$ cat src/rtl/multicycle_controller_pkg.sv
// Shared encodings for the multicycle datapath controller.
// Latency: n/a (constants, types and a decode helper only).
// Backpressure: n/a.
//
// Contents: opcode width and values, FSM state encoding, pc_src / alu_op codes.
package multicycle_controller_pkg;

    localparam int MC_OPCODE_WIDTH = 4;

    // Opcode values carried in the top bits of the instruction word.
    localparam logic [3:0] OP_ADD  = 4'h0;
    localparam logic [3:0] OP_ADDI = 4'h1;
    localparam logic [3:0] OP_LW   = 4'h2;
    localparam logic [3:0] OP_SW   = 4'h3;
    localparam logic [3:0] OP_BEQ  = 4'h4;
    localparam logic [3:0] OP_JMP  = 4'h5;
    localparam logic [3:0] OP_HALT = 4'hF;

    typedef enum logic [2:0] {
        S_FADDR = 3'd0,
        S_FWAIT = 3'd1,
        S_DEC   = 3'd2,
        S_EXEC  = 3'd3,
        S_MEM   = 3'd4,
        S_WB    = 3'd5,
        S_HALT  = 3'd6
    } state_t;

    // PC next-value select.
    localparam logic [1:0] PC_SRC_INC    = 2'b00;
    localparam logic [1:0] PC_SRC_BRANCH = 2'b01;
    localparam logic [1:0] PC_SRC_JUMP   = 2'b10;

    // ALU operation select.
    localparam logic [1:0] ALU_ADD    = 2'b00;
    localparam logic [1:0] ALU_SUB    = 2'b01;
    localparam logic [1:0] ALU_PASS_B = 2'b10;

    // Opcodes that continue from decode into the execute state.
    function automatic logic op_needs_exec(input logic [3:0] op);
        return (op == OP_ADD) || (op == OP_ADDI) || (op == OP_LW) ||
               (op == OP_SW)  || (op == OP_BEQ);
    endfunction

endpackage

$ cat src/rtl/multicycle_controller_mem_wait_timer.sv
// Memory wait timer: counts mem_ready-low cycles while the controller waits on memory.
// Latency: o_expired is combinational in the cycle the count reaches MEM_TIMEOUT.
// Backpressure: none; observes mem_ready only.
//
// Compiled only with MULTICYCLE_CTRL_MEM_TIMEOUT_EN defined (the feature it implements).
// Ports: i_clk, i_reset (sync, active-high), i_waiting (controller in a memory wait
// state), i_mem_ready, o_expired (wait exhausted, mem_ready still low).
`ifdef MULTICYCLE_CTRL_MEM_TIMEOUT_EN
module multicycle_controller_mem_wait_timer #(
    parameter logic [7:0] MEM_TIMEOUT = 8'd255
) (
    input  logic i_clk,
    input  logic i_reset,
    input  logic i_waiting,
    input  logic i_mem_ready,
    output logic o_expired
);

    logic [7:0] r_count;

    // Held at zero outside the wait states, so every entry into a wait starts at 0.
    always_ff @(posedge i_clk) begin
        if (i_reset || !i_waiting) begin
            r_count <= 8'd0;
        end else if (!i_mem_ready && (r_count != MEM_TIMEOUT)) begin
            r_count <= r_count + 8'd1;
        end
    end

    assign o_expired = i_waiting & ~i_mem_ready & (r_count == MEM_TIMEOUT);

endmodule
`endif

$ cat src/rtl/multicycle_controller.sv
// Moore control FSM sequencing fetch/decode/execute/memory/writeback for the multicycle datapath.
// Latency: JMP 3, BEQ 4, ADD/ADDI/SW 5, LW 6 cycles, +1 per mem_ready-low cycle.
// Backpressure: mem_req held until mem_ready; the FSM stalls in the wait state meanwhile.
//
// Ports: i_clk, i_reset (sync, active-high), i_opcode (from IR), i_alu_zero, i_mem_ready;
// o_* datapath enables/selects, o_mem_req/o_mem_we, o_halted, o_bus_error.
// Optional feature: define MULTICYCLE_CTRL_MEM_TIMEOUT_EN to halt with a sticky bus_error
// when a memory wait exceeds MEM_TIMEOUT cycles; otherwise waits forever, bus_error = 0.
module multicycle_controller
    import multicycle_controller_pkg::*;
#(
    parameter int OPCODE_WIDTH = MC_OPCODE_WIDTH
`ifdef MULTICYCLE_CTRL_MEM_TIMEOUT_EN
    ,
    parameter logic [7:0] MEM_TIMEOUT = 8'd255
`endif
) (
    input  logic                    i_clk,
    input  logic                    i_reset,
    input  logic [OPCODE_WIDTH-1:0] i_opcode,
    input  logic                    i_alu_zero,
    input  logic                    i_mem_ready,
    output logic                    o_ir_write,
    output logic                    o_mar_write,
    output logic                    o_mar_src,
    output logic                    o_mdr_write,
    output logic                    o_ab_write,
    output logic                    o_pc_write,
    output logic [1:0]              o_pc_src,
    output logic [1:0]              o_alu_op,
    output logic                    o_alu_src_b,
    output logic                    o_mem_req,
    output logic                    o_mem_we,
    output logic                    o_reg_write,
    output logic                    o_wb_src,
    output logic                    o_halted,
    output logic                    o_bus_error
);

    state_t r_state;
    state_t w_next;

    logic       w_timeout;
    logic       w_bus_error;
    logic [3:0] w_op;

    logic       w_ir_write, w_mar_write, w_mar_src, w_mdr_write, w_ab_write;
    logic       w_pc_write, w_alu_src_b, w_mem_req, w_mem_we, w_reg_write;
    logic       w_wb_src, w_halted;
    logic [1:0] w_pc_src, w_alu_op;

    // Opcode constants are 4 bits; an all-ones opcode of any width still decodes as HALT.
    assign w_op = (i_opcode == {OPCODE_WIDTH{1'b1}}) ? OP_HALT : 4'(i_opcode);

`ifdef MULTICYCLE_CTRL_MEM_TIMEOUT_EN
    logic r_bus_error;

    multicycle_controller_mem_wait_timer #(
        .MEM_TIMEOUT (MEM_TIMEOUT)
    ) u_mem_wait_timer (
        .i_clk       (i_clk),
        .i_reset     (i_reset),
        .i_waiting   ((r_state == S_FWAIT) || (r_state == S_MEM)),
        .i_mem_ready (i_mem_ready),
        .o_expired   (w_timeout)
    );

    always_ff @(posedge i_clk) begin
        if (i_reset) begin
            r_bus_error <= 1'b0;
        end else if (w_timeout) begin
            r_bus_error <= 1'b1;
        end
    end

    assign w_bus_error = r_bus_error;
`else
    assign w_timeout   = 1'b0;
    assign w_bus_error = 1'b0;
`endif

    always_ff @(posedge i_clk) begin
        if (i_reset) begin
            r_state <= S_FADDR;
        end else begin
            r_state <= w_next;
        end
    end

    always_comb begin
        w_next      = r_state;
        w_ir_write  = 1'b0;
        w_mar_write = 1'b0;
        w_mar_src   = 1'b0;
        w_mdr_write = 1'b0;
        w_ab_write  = 1'b0;
        w_pc_write  = 1'b0;
        w_pc_src    = PC_SRC_INC;
        w_alu_op    = ALU_ADD;
        w_alu_src_b = 1'b0;
        w_mem_req   = 1'b0;
        w_mem_we    = 1'b0;
        w_reg_write = 1'b0;
        w_wb_src    = 1'b0;
        w_halted    = 1'b0;

        case (r_state)
            S_FADDR: begin
                w_mar_write = 1'b1;
                w_next      = S_FWAIT;
            end

            S_FWAIT: begin
                w_mem_req = 1'b1;
                if (w_timeout) begin
                    w_next = S_HALT;
                end else if (i_mem_ready) begin
                    w_ir_write = 1'b1;
                    w_pc_write = 1'b1;
                    w_next     = S_DEC;
                end
            end

            S_DEC: begin
                w_ab_write = 1'b1;
                if (op_needs_exec(w_op)) begin
                    w_next = S_EXEC;
                end else if (w_op == OP_JMP) begin
                    w_pc_write = 1'b1;
                    w_pc_src   = PC_SRC_JUMP;
                    w_next     = S_FADDR;
                end else if (w_op == OP_HALT) begin
                    w_next = S_HALT;
                end else begin
                    w_next = S_FADDR;
                end
            end

            S_EXEC: begin
                w_next = S_FADDR;
                case (w_op)
                    OP_ADD:  w_next = S_WB;
                    OP_ADDI: begin
                        w_alu_src_b = 1'b1;
                        w_next      = S_WB;
                    end
                    OP_LW, OP_SW: begin
                        w_alu_src_b = 1'b1;
                        w_mar_write = 1'b1;
                        w_mar_src   = 1'b1;
                        w_next      = S_MEM;
                    end
                    OP_BEQ: begin
                        w_alu_op   = ALU_SUB;
                        w_pc_write = i_alu_zero;
                        w_pc_src   = PC_SRC_BRANCH;
                    end
                    default: w_next = S_FADDR;
                endcase
            end

            S_MEM: begin
                w_mem_req = 1'b1;
                w_mem_we  = (w_op == OP_SW);
                if (w_timeout) begin
                    w_next = S_HALT;
                end else if (i_mem_ready) begin
                    if (w_op == OP_LW) begin
                        w_mdr_write = 1'b1;
                        w_next      = S_WB;
                    end else begin
                        w_next = S_FADDR;
                    end
                end
            end

            S_WB: begin
                w_reg_write = 1'b1;
                w_wb_src    = (w_op == OP_LW);
                w_next      = S_FADDR;
            end

            S_HALT: begin
                w_halted = 1'b1;
            end

            default: w_next = S_FADDR;
        endcase
    end

    // While reset is asserted every output is forced low, so a wait in progress
    // drops mem_req immediately and the abandoned transaction is never completed.
    assign o_ir_write  = ~i_reset & w_ir_write;
    assign o_mar_write = ~i_reset & w_mar_write;
    assign o_mar_src   = ~i_reset & w_mar_src;
    assign o_mdr_write = ~i_reset & w_mdr_write;
    assign o_ab_write  = ~i_reset & w_ab_write;
    assign o_pc_write  = ~i_reset & w_pc_write;
    assign o_pc_src    = {2{~i_reset}} & w_pc_src;
    assign o_alu_op    = {2{~i_reset}} & w_alu_op;
    assign o_alu_src_b = ~i_reset & w_alu_src_b;
    assign o_mem_req   = ~i_reset & w_mem_req;
    assign o_mem_we    = ~i_reset & w_mem_we;
    assign o_reg_write = ~i_reset & w_reg_write;
    assign o_wb_src    = ~i_reset & w_wb_src;
    assign o_halted    = ~i_reset & w_halted;
    assign o_bus_error = ~i_reset & w_bus_error;

endmodule

$ cat config.mk
export PLATFORM = asap7
export DESIGN_NAME = multicycle_controller
export DESIGN_NICKNAME = d
export VERILOG_FILES = /design/src/rtl/multicycle_controller_pkg.sv /design/src/rtl/multicycle_controller_mem_wait_timer.sv /design/src/rtl/multicycle_controller.sv
export SDC_FILE = /design/constraint.sdc
export NUM_CORES = 1
export LEC_CHECK = 0
export ABC_AREA = 1
export BUFFER_PORTS_ARGS = -buffer_cell BUFx3_ASAP7_75t_R
export CAP_MARGIN = 10
export CORE_AREA = 1 1 5.1 5.3
export CORNER = BC
export CTS_CLUSTER_SIZE = 16
export DETAILED_ROUTE_END_ITERATION = 6
export DIE_AREA = 0 0 6.1 6.3
export PLACE_DENSITY_LB_ADDON = 0.12
export SYNTH_ARGS = -nofsm -noshare
export SYNTH_HDL_FRONTEND = slang
export SYNTH_SLANG_ARGS = --single-unit
$ cat constraint.sdc
# times in ps, capacitances in fF
create_clock -name i_clk -period 240 [get_ports i_clk]
set_clock_uncertainty 5 [all_clocks]
set_input_delay 24 -clock i_clk [delete_from_list [all_inputs] [get_ports i_clk]]
set_output_delay 24 -clock i_clk [all_outputs]
set_load 2 [all_outputs]
==> impl_summary.txt, run 1 <==
----------------------------------------------------
[Detailed routing]
  Routed via count divided by cell count ... 5.15
  M3 wire len ... 62 µm
  Number of iterations in the first detailed-routing pass ... 3
  Post-detailed-route count of antenna-violating nets ... 0
  Post-Route WL ... 144 µm
  Initial DRC count ... 9
  Routed length on M2 ... 50 µm
  Vias ... 628
  M4 wire length ... 18 µm
  Average wire per standard cell ... 1.18 µm
  Drt drc ... 0

[CTS]
  TritonCTS clock tree ... built
  Sinks on Clock Net ... 3
  Clock transition at path regs ... 7 ps
  Clock latency reported for the late side of the worst-skew pair ... 25 ps
  Maximum root-to-sink buffer count ... 2
  Root buffer cell ... BUFx2_ASAP7_75t_R
  Number of buffers added by the clock tree synthesis step ... 3
  Count of hold-fix buffers inserted at cts ... 0
  Post-CTS sizing ... 0
  Buffers inserted during post-CTS setup optimization ... 0
  H-tree levels ... 1

[Floorplan]
  Number of standard-cell rows in the floorplan ... 15
  Count of pins on the block boundary ... 25
  Effective utilization at floorplan ... 0.479
  Core footprint ... 16.4 µm²
  Die Span X ... 6.10 µm
  Die Footprint ... 38.4 µm²
  Chip height ... 6.30 µm

[Setup path]
  Critical path capture point type ... primary output
  Startpoint of the most critical register-to-register path ... r_state[0]$_SDFFE_PP0P_
  Worst EP required ... 211 ps
  Worst endpoint data arrival time ... 193 ps
  Type of element launching the critical path ... register
  Setup slack of the worst register-to-register path ... 73 ps
  Logic depth of the worst register-to-register path ... 7
  Critical-path cell list ... NOR3x1 > AND3x1 > NAND2x1 > NAND2x2 > BUFx3
  RR Endpoint ... r_state[0]$_SDFFE_PP0P_
  Peak fanout along the critical path ... 7
  Slowest-stage cell, CP ... DFFHQNx1_ASAP7_75t_R
  Critical path's largest stage delay ... 68 ps
  WS Path Type ... reg2out

[Timing]
  Setup TNS ... 0 ps
  Final period demand of the worst path ... 222 ps
  Relative slew margins ... 0.755
  Final worst slack ... 17.6 ps
  Part of the cycle the worst path needs ... 0.927
  Final hold violation count ... 0
  Count of endpoints failing setup in the final report ... 0
  Max Freq ... 4500 MHz
  Measured slew at the worst slew-check pin ... 78.3 ps
  Unrepaired setup endpoints after global routing ... no
  Final Max Tran Viols ... 0

[Run status]
  Run status ... finished clean

[Cells and area]
  Non-filler instance count after layout ... 122
  Number of nets in the layout ... 101
  Area growth syn-to-layout ... 33.4%
  Largest register FFs ... 3
  Share of cells above drive strength 1 ... 0.522
  Antenna cell count ... 0
  Register name with the most flops ... r_state
  Registers with the highest flip-flop counts ... r_state: 3 flops

[Power]
  Static power due to leakage ... 7.06 nW
  Total power consumption of the routed design ... 0.216 mW
  Peak supply drop ... 6.02 mV
  Power Density ... 20600 nW/µm²

[Synthesis]
  Count of unique library cells instantiated by Yosys ... 25
  Yosys warning total ... 1
  Ranking of synthesized cells by area ... DFFHQNx1_ASAP7_75t_R 11%, NAND2x1_ASAP7_75t_R 10%, AOI21x1_ASAP7_75t_R 8.9%
  Dominant cell type by area after synthesis ... DFFHQNx1_ASAP7_75t_R
  Gate count of the mapped netlist ... 70
  Mean Syn Cell Area ... 0.112 µm²
  Post-synth top area share ... 0.111
  Portion of the post-synthesis area used by sequential elements ... 0.111
  Combined area of all synthesized cells ... 7.86 µm²
  Flip-flop and latch count after synthesis ... 3

[Global route]
  Most crowded layer after global routing ... M2
  Global Route Usage Sum ... 0.0504
  GRT M2 Usage ... 0.0979
  Number of global-route vias before repair ... 657
  Pin count of the biggest net entering global routing ... 11
  First-pass GRT wire length ... 250 µm
  Congestion Overflow GR ... 0
  M3 capacity usage during global routing ... 0.0871
  M4 Use GR ... 0.0310

[Worst hold path]
  Start point of the worst hold path ... i_reset
  Hold worst-path end ... r_state[1]$_SDFFE_PP0P_
  HP Class ... in2reg
  Hold Path Stages ... 2

[Placed design]
  Placed insts ... 118
  Port buffer count ... 22
  HPWL Detailed ... 127 µm
  Global placer's final weighted congestion ... 0.504
  Setup slack after placement ... 46.0 ps

[Flow run]
  Count of maximum capacitance violations ... 0

----------------------------------------------------
==> power breakdown <==
group          internal [mW]  switching [mW]
Clock                 0.0217         0.00993
Sequential            0.0318          0.0226
Combinational         0.0576          0.0719
==> cell type report <==
type / count / area [µm²]
tap: 30 / 0.875
inverter: 10 / 0.612
fill: 109 / 5.92
tie: 2 / 0.0875
clock buffer: 4 / 0.292
timing repair buffer: 22 / 1.92
multi-input combinational: 51 / 5.82
sequential: 3 / 0.875
==> layout by cell type (no fill, tap or decap) <==
cell type,Yosys,routed
BUFx3_ASAP7_75t_R,0,22
AND4x1_ASAP7_75t_R,3,3
NAND3x1_ASAP7_75t_R,2,2
INVx1_ASAP7_75t_R,4,4
BUFx2_ASAP7_75t_R,3,4
INVx4_ASAP7_75t_R,1,1
INVx2_ASAP7_75t_R,3,3
NAND2x2_ASAP7_75t_R,3,3
AND2x4_ASAP7_75t_R,2,2
NAND2x1_ASAP7_75t_R,9,9
AO21x1_ASAP7_75t_R,1,1
NOR2x1_ASAP7_75t_R,3,3
NOR3x1_ASAP7_75t_R,2,2
OAI21x1_ASAP7_75t_R,2,2
AND4x2_ASAP7_75t_R,2,2
TIELOx1_ASAP7_75t_R,1,2
INVx5_ASAP7_75t_R,1,1
AND2x2_ASAP7_75t_R,4,4
AOI21x1_ASAP7_75t_R,6,6
NOR2x2_ASAP7_75t_R,3,3
AND3x4_ASAP7_75t_R,2,2
INVx3_ASAP7_75t_R,1,1
AND3x1_ASAP7_75t_R,6,6
DFFHQNx1_ASAP7_75t_R,3,3
AND5x1_ASAP7_75t_R,1,1
==> synth_stat cells (all sizes together) <==
master,instances
AO21,1
INV,10
NAND2,12
TIELO,1
AND5,1
AND3,8
NOR2,6
DFFHQN,3
NAND3,2
BUF,5
AND4,5
NOR3,2
OAI21,2
AOI21,6
AND2,6
==> layer usage <==
| layer | part of all wire | vias up |
|---|---|---|
| M2 | 0.35 | 309 |
| M3 | 0.43 | 36 |
| M6 | 0 | 0 |
| M4 | 0.13 | 14 |
| M5 | 0.090 | 0 |
| M7 | 0 | - |
| M1 | - | 269 |
==> through the flow <==
| step | util | hold WS, ps | instance area [µm²] |
|---|---|---|---|
| global placement | 0.621 | 27.5 | 10.2 |
| detailed placement | 0.621 | 27.7 | 10.2 |
| CTS | 0.639 | 0.775 | 10.5 |
| finish | 0.639 | 0.829 | 10.5 |
| global route | 0.639 | 0.969 | 10.5 |
| floorplan | - | 13.7 | 7.90 |
==> logic make-up (layout without fill, tap and decap cells) <==
family,after synthesis,after routing,share of synthesized area
AO/OA/AOI/OAI,9,9,0.130
flip-flops,3,3,0.111
other,1,2,0.00557
buffers and inverters,15,36,0.143
AND/OR/NAND/NOR,42,42,0.610
==> critical path, delay by kind of cell (launching register included) <==
kind,cells,cell delay [ps]
and+or+nand+nor,4,84
DFF,1,68
buffers and inverters,1,14
==> how the worst max path moves through the flow <==
stage	from	endpoint	slack, ps	cells after the start
6_report	r_state[1]$_SDFFE_PP0P_	o_pc_write	18	5
5_1_grt	r_state[1]$_SDFFE_PP0P_	o_pc_write	12	5
4_1_cts	r_state[1]$_SDFFE_PP0P_	o_pc_write	18	5
3_3_place_gp	r_state[1]$_SDFFE_PP0P_	o_pc_write	48	5
3_5_place_dp	r_state[1]$_SDFFE_PP0P_	o_pc_write	46	5
2_1_floorplan	r_state[2]$_SDFFE_PP0P_	o_pc_write	75	5
No activity file was read; power rests on OpenSTA's default activity.
==> run 2, diff against run 1 <==
- CORE_AREA: 1 1 5.1 5.3 -> not set
- CORE_MARGIN: not set -> 1
- CORE_UTILIZATION: not set -> 43
- DIE_AREA: 0 0 6.1 6.3 -> not set
- clock period: 240 -> 203 ps (I/O delays scaled with it)
==> run 2 against run 1 <==
Net effect: wire length is 9.7% higher; critical path depth is 1 higher; cell count is 3.3% higher; global-route usage is 0.22 points higher; via count is 7.2% higher; critical path type unchanged; largest cell class unchanged.
==> impl_summary.txt, run 2 (same netlist as run 1, synthesis figures left out) <==
----------------------------------------------------
[Run status]
  Run status ... finished clean (unchanged)

[Detailed routing]
  Post-Route WL ... 158 µm (was 144 µm)
  Drt drc ... 0 (unchanged)
  Highest metal layer used by the detailed router ... M5 (unchanged)
  Average wire per standard cell ... 1.25 µm (was 1.18 µm)
  Vias ... 673 (was 628)
  M3 wire len ... 75 µm (was 62 µm)
  Number of iterations in the first detailed-routing pass ... 2 (was 3)
  M4 wire length ... 14 µm (was 18 µm)
  Routed via count divided by cell count ... 5.34 (was 5.15)
  Post-detailed-route count of antenna-violating nets ... 0 (unchanged)
  Initial DRC count ... 14 (was 9)
  Routed length on M2 ... 58 µm (was 50 µm)

[Setup path]
  Critical path capture point type ... primary output (unchanged)
  Type of element launching the critical path ... register (unchanged)
  Setup crit start ... r_state[0]$_SDFFE_PP0P_ (was r_state[1]$_SDFFE_PP0P_)
  Worst EP required ... 178 ps (was 211 ps)
  WS Path Type ... reg2out (unchanged)
  Peak fanout along the critical path ... 6 (was 7)
  Worst endpoint data arrival time ... 172 ps (was 193 ps)
  Startpoint of the most critical register-to-register path ... r_state[1]$_SDFFE_PP0P_ (was r_state[0]$_SDFFE_PP0P_)

[Power]
  Power Density ... 24400 nW/µm² (was 20600 nW/µm²)
  Peak supply drop ... 7.34 mV (was 6.02 mV)
  Logic gate share of total power ... 0.635 (was 0.601)
  Power spent charging and discharging nets ... 0.126 mW (was 0.104 mW)
  Sw frac ... 0.473 (was 0.484)
  Internal Dissipation ... 0.141 mW (was 0.111 mW)
  Sequential group share of total power ... 0.224 (was 0.253)
  Static power due to leakage ... 7.72 nW (was 7.06 nW)
  Total power consumption of the routed design ... 0.267 mW (was 0.216 mW)
  Proportion of power drawn by the clock network ... 0.142 (was 0.147)

[CTS]
  H-tree levels ... 1 (unchanged)
  Number of buffers added by the clock tree synthesis step ... 3 (unchanged)
  Clock transition at path regs ... 8 ps (was 7 ps)
  Root buffer cell ... BUFx2_ASAP7_75t_R (unchanged)
  Sinks on Clock Net ... 3 (unchanged)
  Clock latency reported for the late side of the worst-skew pair ... 25 ps (about the same)
  TritonCTS clock tree ... built (unchanged)
  Maximum root-to-sink buffer count ... 2 (unchanged)

[Cells and area]
  Antenna cell count ... 0 (unchanged)
  Layout fillers ... 114 (was 109)
  Most frequent standard cell in the layout excluding fill and tap cells ... BUFx3_ASAP7_75t_R (unchanged)
  Register name with the most flops ... r_state (unchanged)
  Number of nets in the layout ... 105 (was 101)
  Most frequent cells in the layout ... 24 x BUFx3_ASAP7_75t_R, 9 x NAND2x1_ASAP7_75t_R, 6 x AND3x1_ASAP7_75t_R, 6 x AOI21x1_ASAP7_75t_R, 5 x BUFx2_ASAP7_75t_R (was 22 x BUFx3_ASAP7_75t_R, 9 x NAND2x1_ASAP7_75t_R, 6 x AND3x1_ASAP7_75t_R, 6 x AOI21x1_ASAP7_75t_R)
  Non-filler instance count after layout ... 126 (was 122)
  Share of cells above drive strength 1 ... 0.573 (was 0.522)
  Area growth syn-to-layout ... 39.0% (was 33.4%)
  Registers with the highest flip-flop counts ... r_state: 3 flops (unchanged)
  Largest register FFs ... 3 (unchanged)

[Timing]
  Count of endpoints failing setup in the final report ... 0 (unchanged)
  Relative slew margins ... 0.874 (was 0.755)
  Setup TNS ... 0 ps (unchanged)
  Part of the cycle the worst path needs ... 0.974
  Final period demand of the worst path ... 198 ps
  Final hold violation count ... 0 (unchanged)
  Max Freq ... 5060 MHz
  Measured slew at the worst slew-check pin ... 40.5 ps (was 78.3 ps)
  Unrepaired setup endpoints after global routing ... no (unchanged)
  Post-route worst hold slack ... 9.68 ps (was 0.829 ps)
  Final Max Tran Viols ... 0 (unchanged)

[Floorplan]
  Number of standard-cell rows in the floorplan ... 15 (unchanged)
  Core footprint ... 17.1 µm² (was 16.4 µm²)
  Die Span X ... 6.28 µm (was 6.10 µm)
  Chip height ... 6.28 µm (was 6.30 µm)
  Die Footprint ... 39.4 µm² (was 38.4 µm²)
  Effective utilization at floorplan ... 0.461 (was 0.479)
  Count of pins on the block boundary ... 25 (unchanged)

[Global route]
  Pin count of the biggest net entering global routing ... 11 (unchanged)
  First-pass GRT wire length ... 265 µm (was 250 µm)
  Number of global-route vias before repair ... 669 (was 657)
  Global Route Usage Sum ... 0.0526 (was 0.0504)
  Congestion Overflow GR ... 0 (unchanged)

[Flow run]
  Count of maximum capacitance violations ... 0 (unchanged)

[Placed design]
  Port buffer count ... 22 (unchanged)
  Placed insts ... 120 (was 118)
  HPWL Detailed ... 135 µm (was 127 µm)
  Global placer's final weighted congestion ... 0.504 (about the same)

[Worst hold path]
  Start point of the worst hold path ... i_reset (unchanged)
  HP Class ... in2reg (unchanged)

----------------------------------------------------
## run 2: cell types whose count changed in the layout (fill, tap and decap cells not counted)
| cell | before | now |
|---|---|---|
| BUFx3_ASAP7_75t_R | 22 | 24 |
| DFFHQNx1_ASAP7_75t_R | 3 | 0 |
| BUFx2_ASAP7_75t_R | 4 | 5 |
| DFFHQNx2_ASAP7_75t_R | 0 | 3 |
| BUFx6f_ASAP7_75t_R | 0 | 1 |
## run 2: power groups by stage
stage	logic (mW)	clock network [mW]	registers [mW]
after CTS	0.165	0.0385	0.0598
after floorplan	0.159	0	0.0441
after detailed placement	0.165	0	0.0591
after global routing	0.176	0.0414	0.0604
final	0.169	0.0378	0.0597
after global placement	0.165	0	0.0588
## run 2: timing repair
item,CTS,global route
hold buffers,1,0
hold endpoints to repair,2,0
setup buffers,0,1
gates resized for setup,1,2
endpoints found under the setup margin,1,1
## run 2: metrics by stage
stage	setup WS (ps)	cell area, µm²	util
floorplan	41.3	7.90	-
global placement	27.0	10.4	0.608
detailed placement	25.9	10.4	0.608
CTS	0.288	10.7	0.630
global route	0.368	10.9	0.640
finish	5.32	10.9	0.640
## run 2: final timing paths
path                                                end  slack (ps)  depth (start not counted)
worst min register to register  r_state[0]$_SDFFE_PP0P_          67                          4
worst max-delay path                         o_pc_write           5                          6
worst min-delay path            r_state[1]$_SDFFE_PP0P_          10                          3
worst max register to register  r_state[0]$_SDFFE_PP0P_          46                          6
## run 2: routing by layer
layer / track usage / up-vias
M1: - / 277
M7: 0 / -
M3: 0.103 / 38
M5: 0.0369 / 0
M6: 0 / 0
M2: 0.0919 / 342
M4: 0.0268 / 16
## run 2: cell type report
type                    count  area [µm²]  area share
clock buffers               4       0.292      0.0267
inverters                  10       0.612      0.0561
tie cells                   2      0.0875     0.00801
flip-flops and latches      3       0.919      0.0841
repair buffers             26        2.32       0.212
well taps                  30       0.875      0.0801
multi-input cells          51        5.82       0.533
## run 2: worst max-delay path, stage by stage, from the launching register on
cell and delay [ps]:
DFFHQNx2_ASAP7_75t_R 57, AND3x4_ASAP7_75t_R 31, AND2x4_ASAP7_75t_R 15, AND2x4_ASAP7_75t_R 15, NOR2x2_ASAP7_75t_R 8, NAND2x2_ASAP7_75t_R 6
BUFx3_ASAP7_75t_R 14
==> run 3, diff against run 2 <==
- CORE_UTILIZATION: 43 -> 27
==> run 3 against run 2 <==
Net effect: worst setup slack worse by 1.8 ps; fmax down 0.92%; wire length up 3.8%; power up 0.56%; cell area up 2.4%; sequential power up 6.9%; die area up 39%; first-iteration DRC count down 93%.
==> impl_summary.txt, run 3 (same netlist as run 1, synthesis figures left out) <==
----------------------------------------------------
[Global route]
  Congestion Overflow GR ... 0 (unchanged)
  Global Route Usage Sum ... 0.0400 (was 0.0526)
  First-pass GRT wire length ... 263 µm (was 265 µm)
  Pin count of the biggest net entering global routing ... 11 (unchanged)
  Number of global-route vias before repair ... 683 (was 669)

[Setup path]
  Setup slack of the worst register-to-register path ... 44 ps (was 46 ps)
  Startpoint of the most critical register-to-register path ... r_state[0]$_SDFFE_PP0P_ (was r_state[1]$_SDFFE_PP0P_)
  Worst endpoint data arrival time ... 174 ps (was 172 ps)
  Gate family responsible for the most delay along the worst path ... simple AND/OR/NAND/NOR gates (unchanged)
  Most repeated library cell on the critical path ... AND2x4_ASAP7_75t_R (unchanged)
  WP buf/inv ... 2 (was 1)
  Critical path's largest stage delay ... 57 ps (about the same)
  Logic depth of the worst register-to-register path ... 7 (was 6)
  Critical path capture point type ... primary output (unchanged)
  Slowest-stage cell, CP ... DFFHQNx2_ASAP7_75t_R (unchanged)
  RR Endpoint ... r_state[0]$_SDFFE_PP0P_ (unchanged)
  Type of element launching the critical path ... register (unchanged)
  Critical-path cell list ... INVx5 > AND3x4 > AND2x4 > AND2x4 > NOR2x2 > NAND2x2 > BUFx3 (was AND3x4 > AND2x4 > AND2x4 > NOR2x2 > NAND2x2 > BUFx3)
  WS Path Type ... reg2out (unchanged)
  Peak fanout along the critical path ... 5 (was 6)
  Worst EP required ... 178 ps (about the same)

[Worst hold path]
  Start point of the worst hold path ... i_reset (unchanged)
  HP Class ... in2reg (unchanged)
  Hold worst-path end ... r_state[1]$_SDFFE_PP0P_ (unchanged)
  Hold Path Stages ... 3 (unchanged)

[Cells and area]
  Number of nets in the layout ... 106 (was 105)
  Most frequent standard cell in the layout excluding fill and tap cells ... BUFx3_ASAP7_75t_R (unchanged)
  Largest register FFs ... 3 (unchanged)
  Layout fillers ... 177 (was 114)
  Area growth syn-to-layout ... 42.3% (was 39.0%)
  Registers with the highest flip-flop counts ... r_state: 3 flops (unchanged)
  Antenna cell count ... 0 (unchanged)
  Register name with the most flops ... r_state (unchanged)
  Post-route core utilization ... 0.408 (was 0.640)
  Area of all placed cells without fillers ... 11.2 µm² (was 10.9 µm²)
  Most frequent cells in the layout ... 26 x BUFx3_ASAP7_75t_R, 9 x NAND2x1_ASAP7_75t_R, 6 x AND3x1_ASAP7_75t_R, 6 x AOI21x1_ASAP7_75t_R, 5 x BUFx2_ASAP7_75t_R (was 24 x BUFx3_ASAP7_75t_R, 9 x NAND2x1_ASAP7_75t_R, 6 x AND3x1_ASAP7_75t_R, 6 x AOI21x1_ASAP7_75t_R, 5 x BUFx2_ASAP7_75t_R)
  Share of cells above drive strength 1 ... 0.577 (was 0.573)

[Flow run]
  Count of maximum capacitance violations ... 0 (unchanged)

[CTS]
  Clock latency reported for the late side of the worst-skew pair ... 25 ps (about the same)
  Clock transition at path regs ... 7 ps (was 8 ps)
  Root buffer cell ... BUFx2_ASAP7_75t_R (unchanged)
  Maximum root-to-sink buffer count ... 2 (unchanged)
  Sinks on Clock Net ... 3 (unchanged)
  TritonCTS clock tree ... built (unchanged)
  H-tree levels ... 1 (unchanged)
  Number of buffers added by the clock tree synthesis step ... 3 (unchanged)

[Floorplan]
  Number of standard-cell rows in the floorplan ... 19 (was 15)
  Chip height ... 7.39 µm (was 6.28 µm)
  Die Span X ... 7.39 µm (was 6.28 µm)
  Count of pins on the block boundary ... 25 (unchanged)
  Effective utilization at floorplan ... 0.287 (was 0.461)
  Core footprint ... 27.4 µm² (was 17.1 µm²)
  Die Footprint ... 54.7 µm² (was 39.4 µm²)

[Timing]
  Final hold violation count ... 0 (unchanged)
  Relative slew margins ... 0.869 (was 0.874)
  Final period demand of the worst path ... 200 ps (was 198 ps)
  Final Max Tran Viols ... 0 (unchanged)
  Max Freq ... 5010 MHz (was 5060 MHz)
  Post-route worst hold slack ... 10.6 ps (was 9.68 ps)
  Final worst slack ... 3.48 ps (was 5.32 ps)
  Measured slew at the worst slew-check pin ... 41.9 ps (was 40.5 ps)
  Count of endpoints failing setup in the final report ... 0 (unchanged)
  Unrepaired setup endpoints after global routing ... yes (was no)
  Part of the cycle the worst path needs ... 0.983 (was 0.974)

[Detailed routing]
  Average wire per standard cell ... 1.21 µm (was 1.25 µm)
  Routed via count divided by cell count ... 4.98 (was 5.34)
  Number of iterations in the first detailed-routing pass ... 2 (unchanged)
  Drt drc ... 0 (unchanged)
  Post-detailed-route count of antenna-violating nets ... 0 (unchanged)
  Post-Route WL ... 164 µm (was 158 µm)
  Vias ... 672 (was 673)
  Initial DRC count ... 1 (was 14)

[Placed design]
  Global placer's final weighted congestion ... 0.491 (was 0.504)
  Port buffer count ... 22 (unchanged)
  Setup slack after placement ... 20.3 ps (was 25.9 ps)
  Instance area at placement ... 10.5 µm² (was 10.4 µm²)
  HPWL Detailed ... 145 µm (was 135 µm)

[Power]
  Peak supply drop ... 7.45 mV (was 7.34 mV)
  Total power consumption of the routed design ... 0.268 mW (was 0.267 mW)
  Static power due to leakage ... 7.71 nW (was 7.72 nW)
  Power Density ... 24000 nW/µm² (was 24400 nW/µm²)

[Run status]
  Run status ... finished clean (unchanged)

----------------------------------------------------
[run 3: cell type report]
type,instances,area [µm²],share of cell area
Multi-Input combinational cell,51,5.82,0.520
Timing Repair Buffer,27,2.35,0.210
Inverter,10,0.612,0.0548
Tie cell,2,0.0875,0.00782
Clock buffer,4,0.292,0.0261
Sequential cell,3,0.919,0.0821
Tap cell,38,1.11,0.0991
[run 3: per-stage QoR]
step	std cells	setup TNS, ps
global route	135	-0.276
global placement	127	0
CTS	132	0
finish	135	0
detailed placement	127	0
floorplan	71	0
[run 3: worst max-delay path by stage]
stage | slack [ps] | cells past startpoint | endpoint | start
after floorplan | 41 | 5 | o_pc_write | r_state[2]$_SDFFE_PP0P_
after global placement | 21 | 5 | o_pc_write | r_state[1]$_SDFFE_PP0P_
after detailed placement | 20 | 5 | o_pc_write | r_state[1]$_SDFFE_PP0P_
after CTS | 2 | 8 | o_pc_write | r_state[2]$_SDFFE_PP0P_
after global routing | -0.3 | 7 | o_pc_write | r_state[1]$_SDFFE_PP0P_
final | 3 | 7 | o_pc_write | r_state[1]$_SDFFE_PP0P_
[run 3: what timing repair did]
item / 4_1_cts / 5_1_grt
pin swaps: 0 / 1
setup endpoints to repair: 1 / 1
hold buffers: 1 / 0
setup buffers: 0 / 3
resized for setup: 3 / 0
hold endpoints to repair: 2 / 0
[run 3: routing by layer]
layer	wire length (µm)	GRT usage
M7	0	0
M6	0	0
M5	10	0.0245
M4	17	0.0192
M3	78	0.0760
M2	58	0.0784
[run 3: power breakdown]
group | internal [mW] | total, mW | leakage [nW] | switching [mW]
Sequential | 0.0401 | 0.0638 | 0.610 | 0.0236
Combinational | 0.0767 | 0.167 | 6.92 | 0.0907
Clock | 0.0257 | 0.0372 | 0.174 | 0.0115
Total | 0.142 | 0.268 | 7.71 | 0.126
[run 3: worst min-delay path, stage by stage]
cell                 delay, ps
BUFx2_ASAP7_75t_R           10
BUFx3_ASAP7_75t_R           13
AOI21x1_ASAP7_75t_R          6
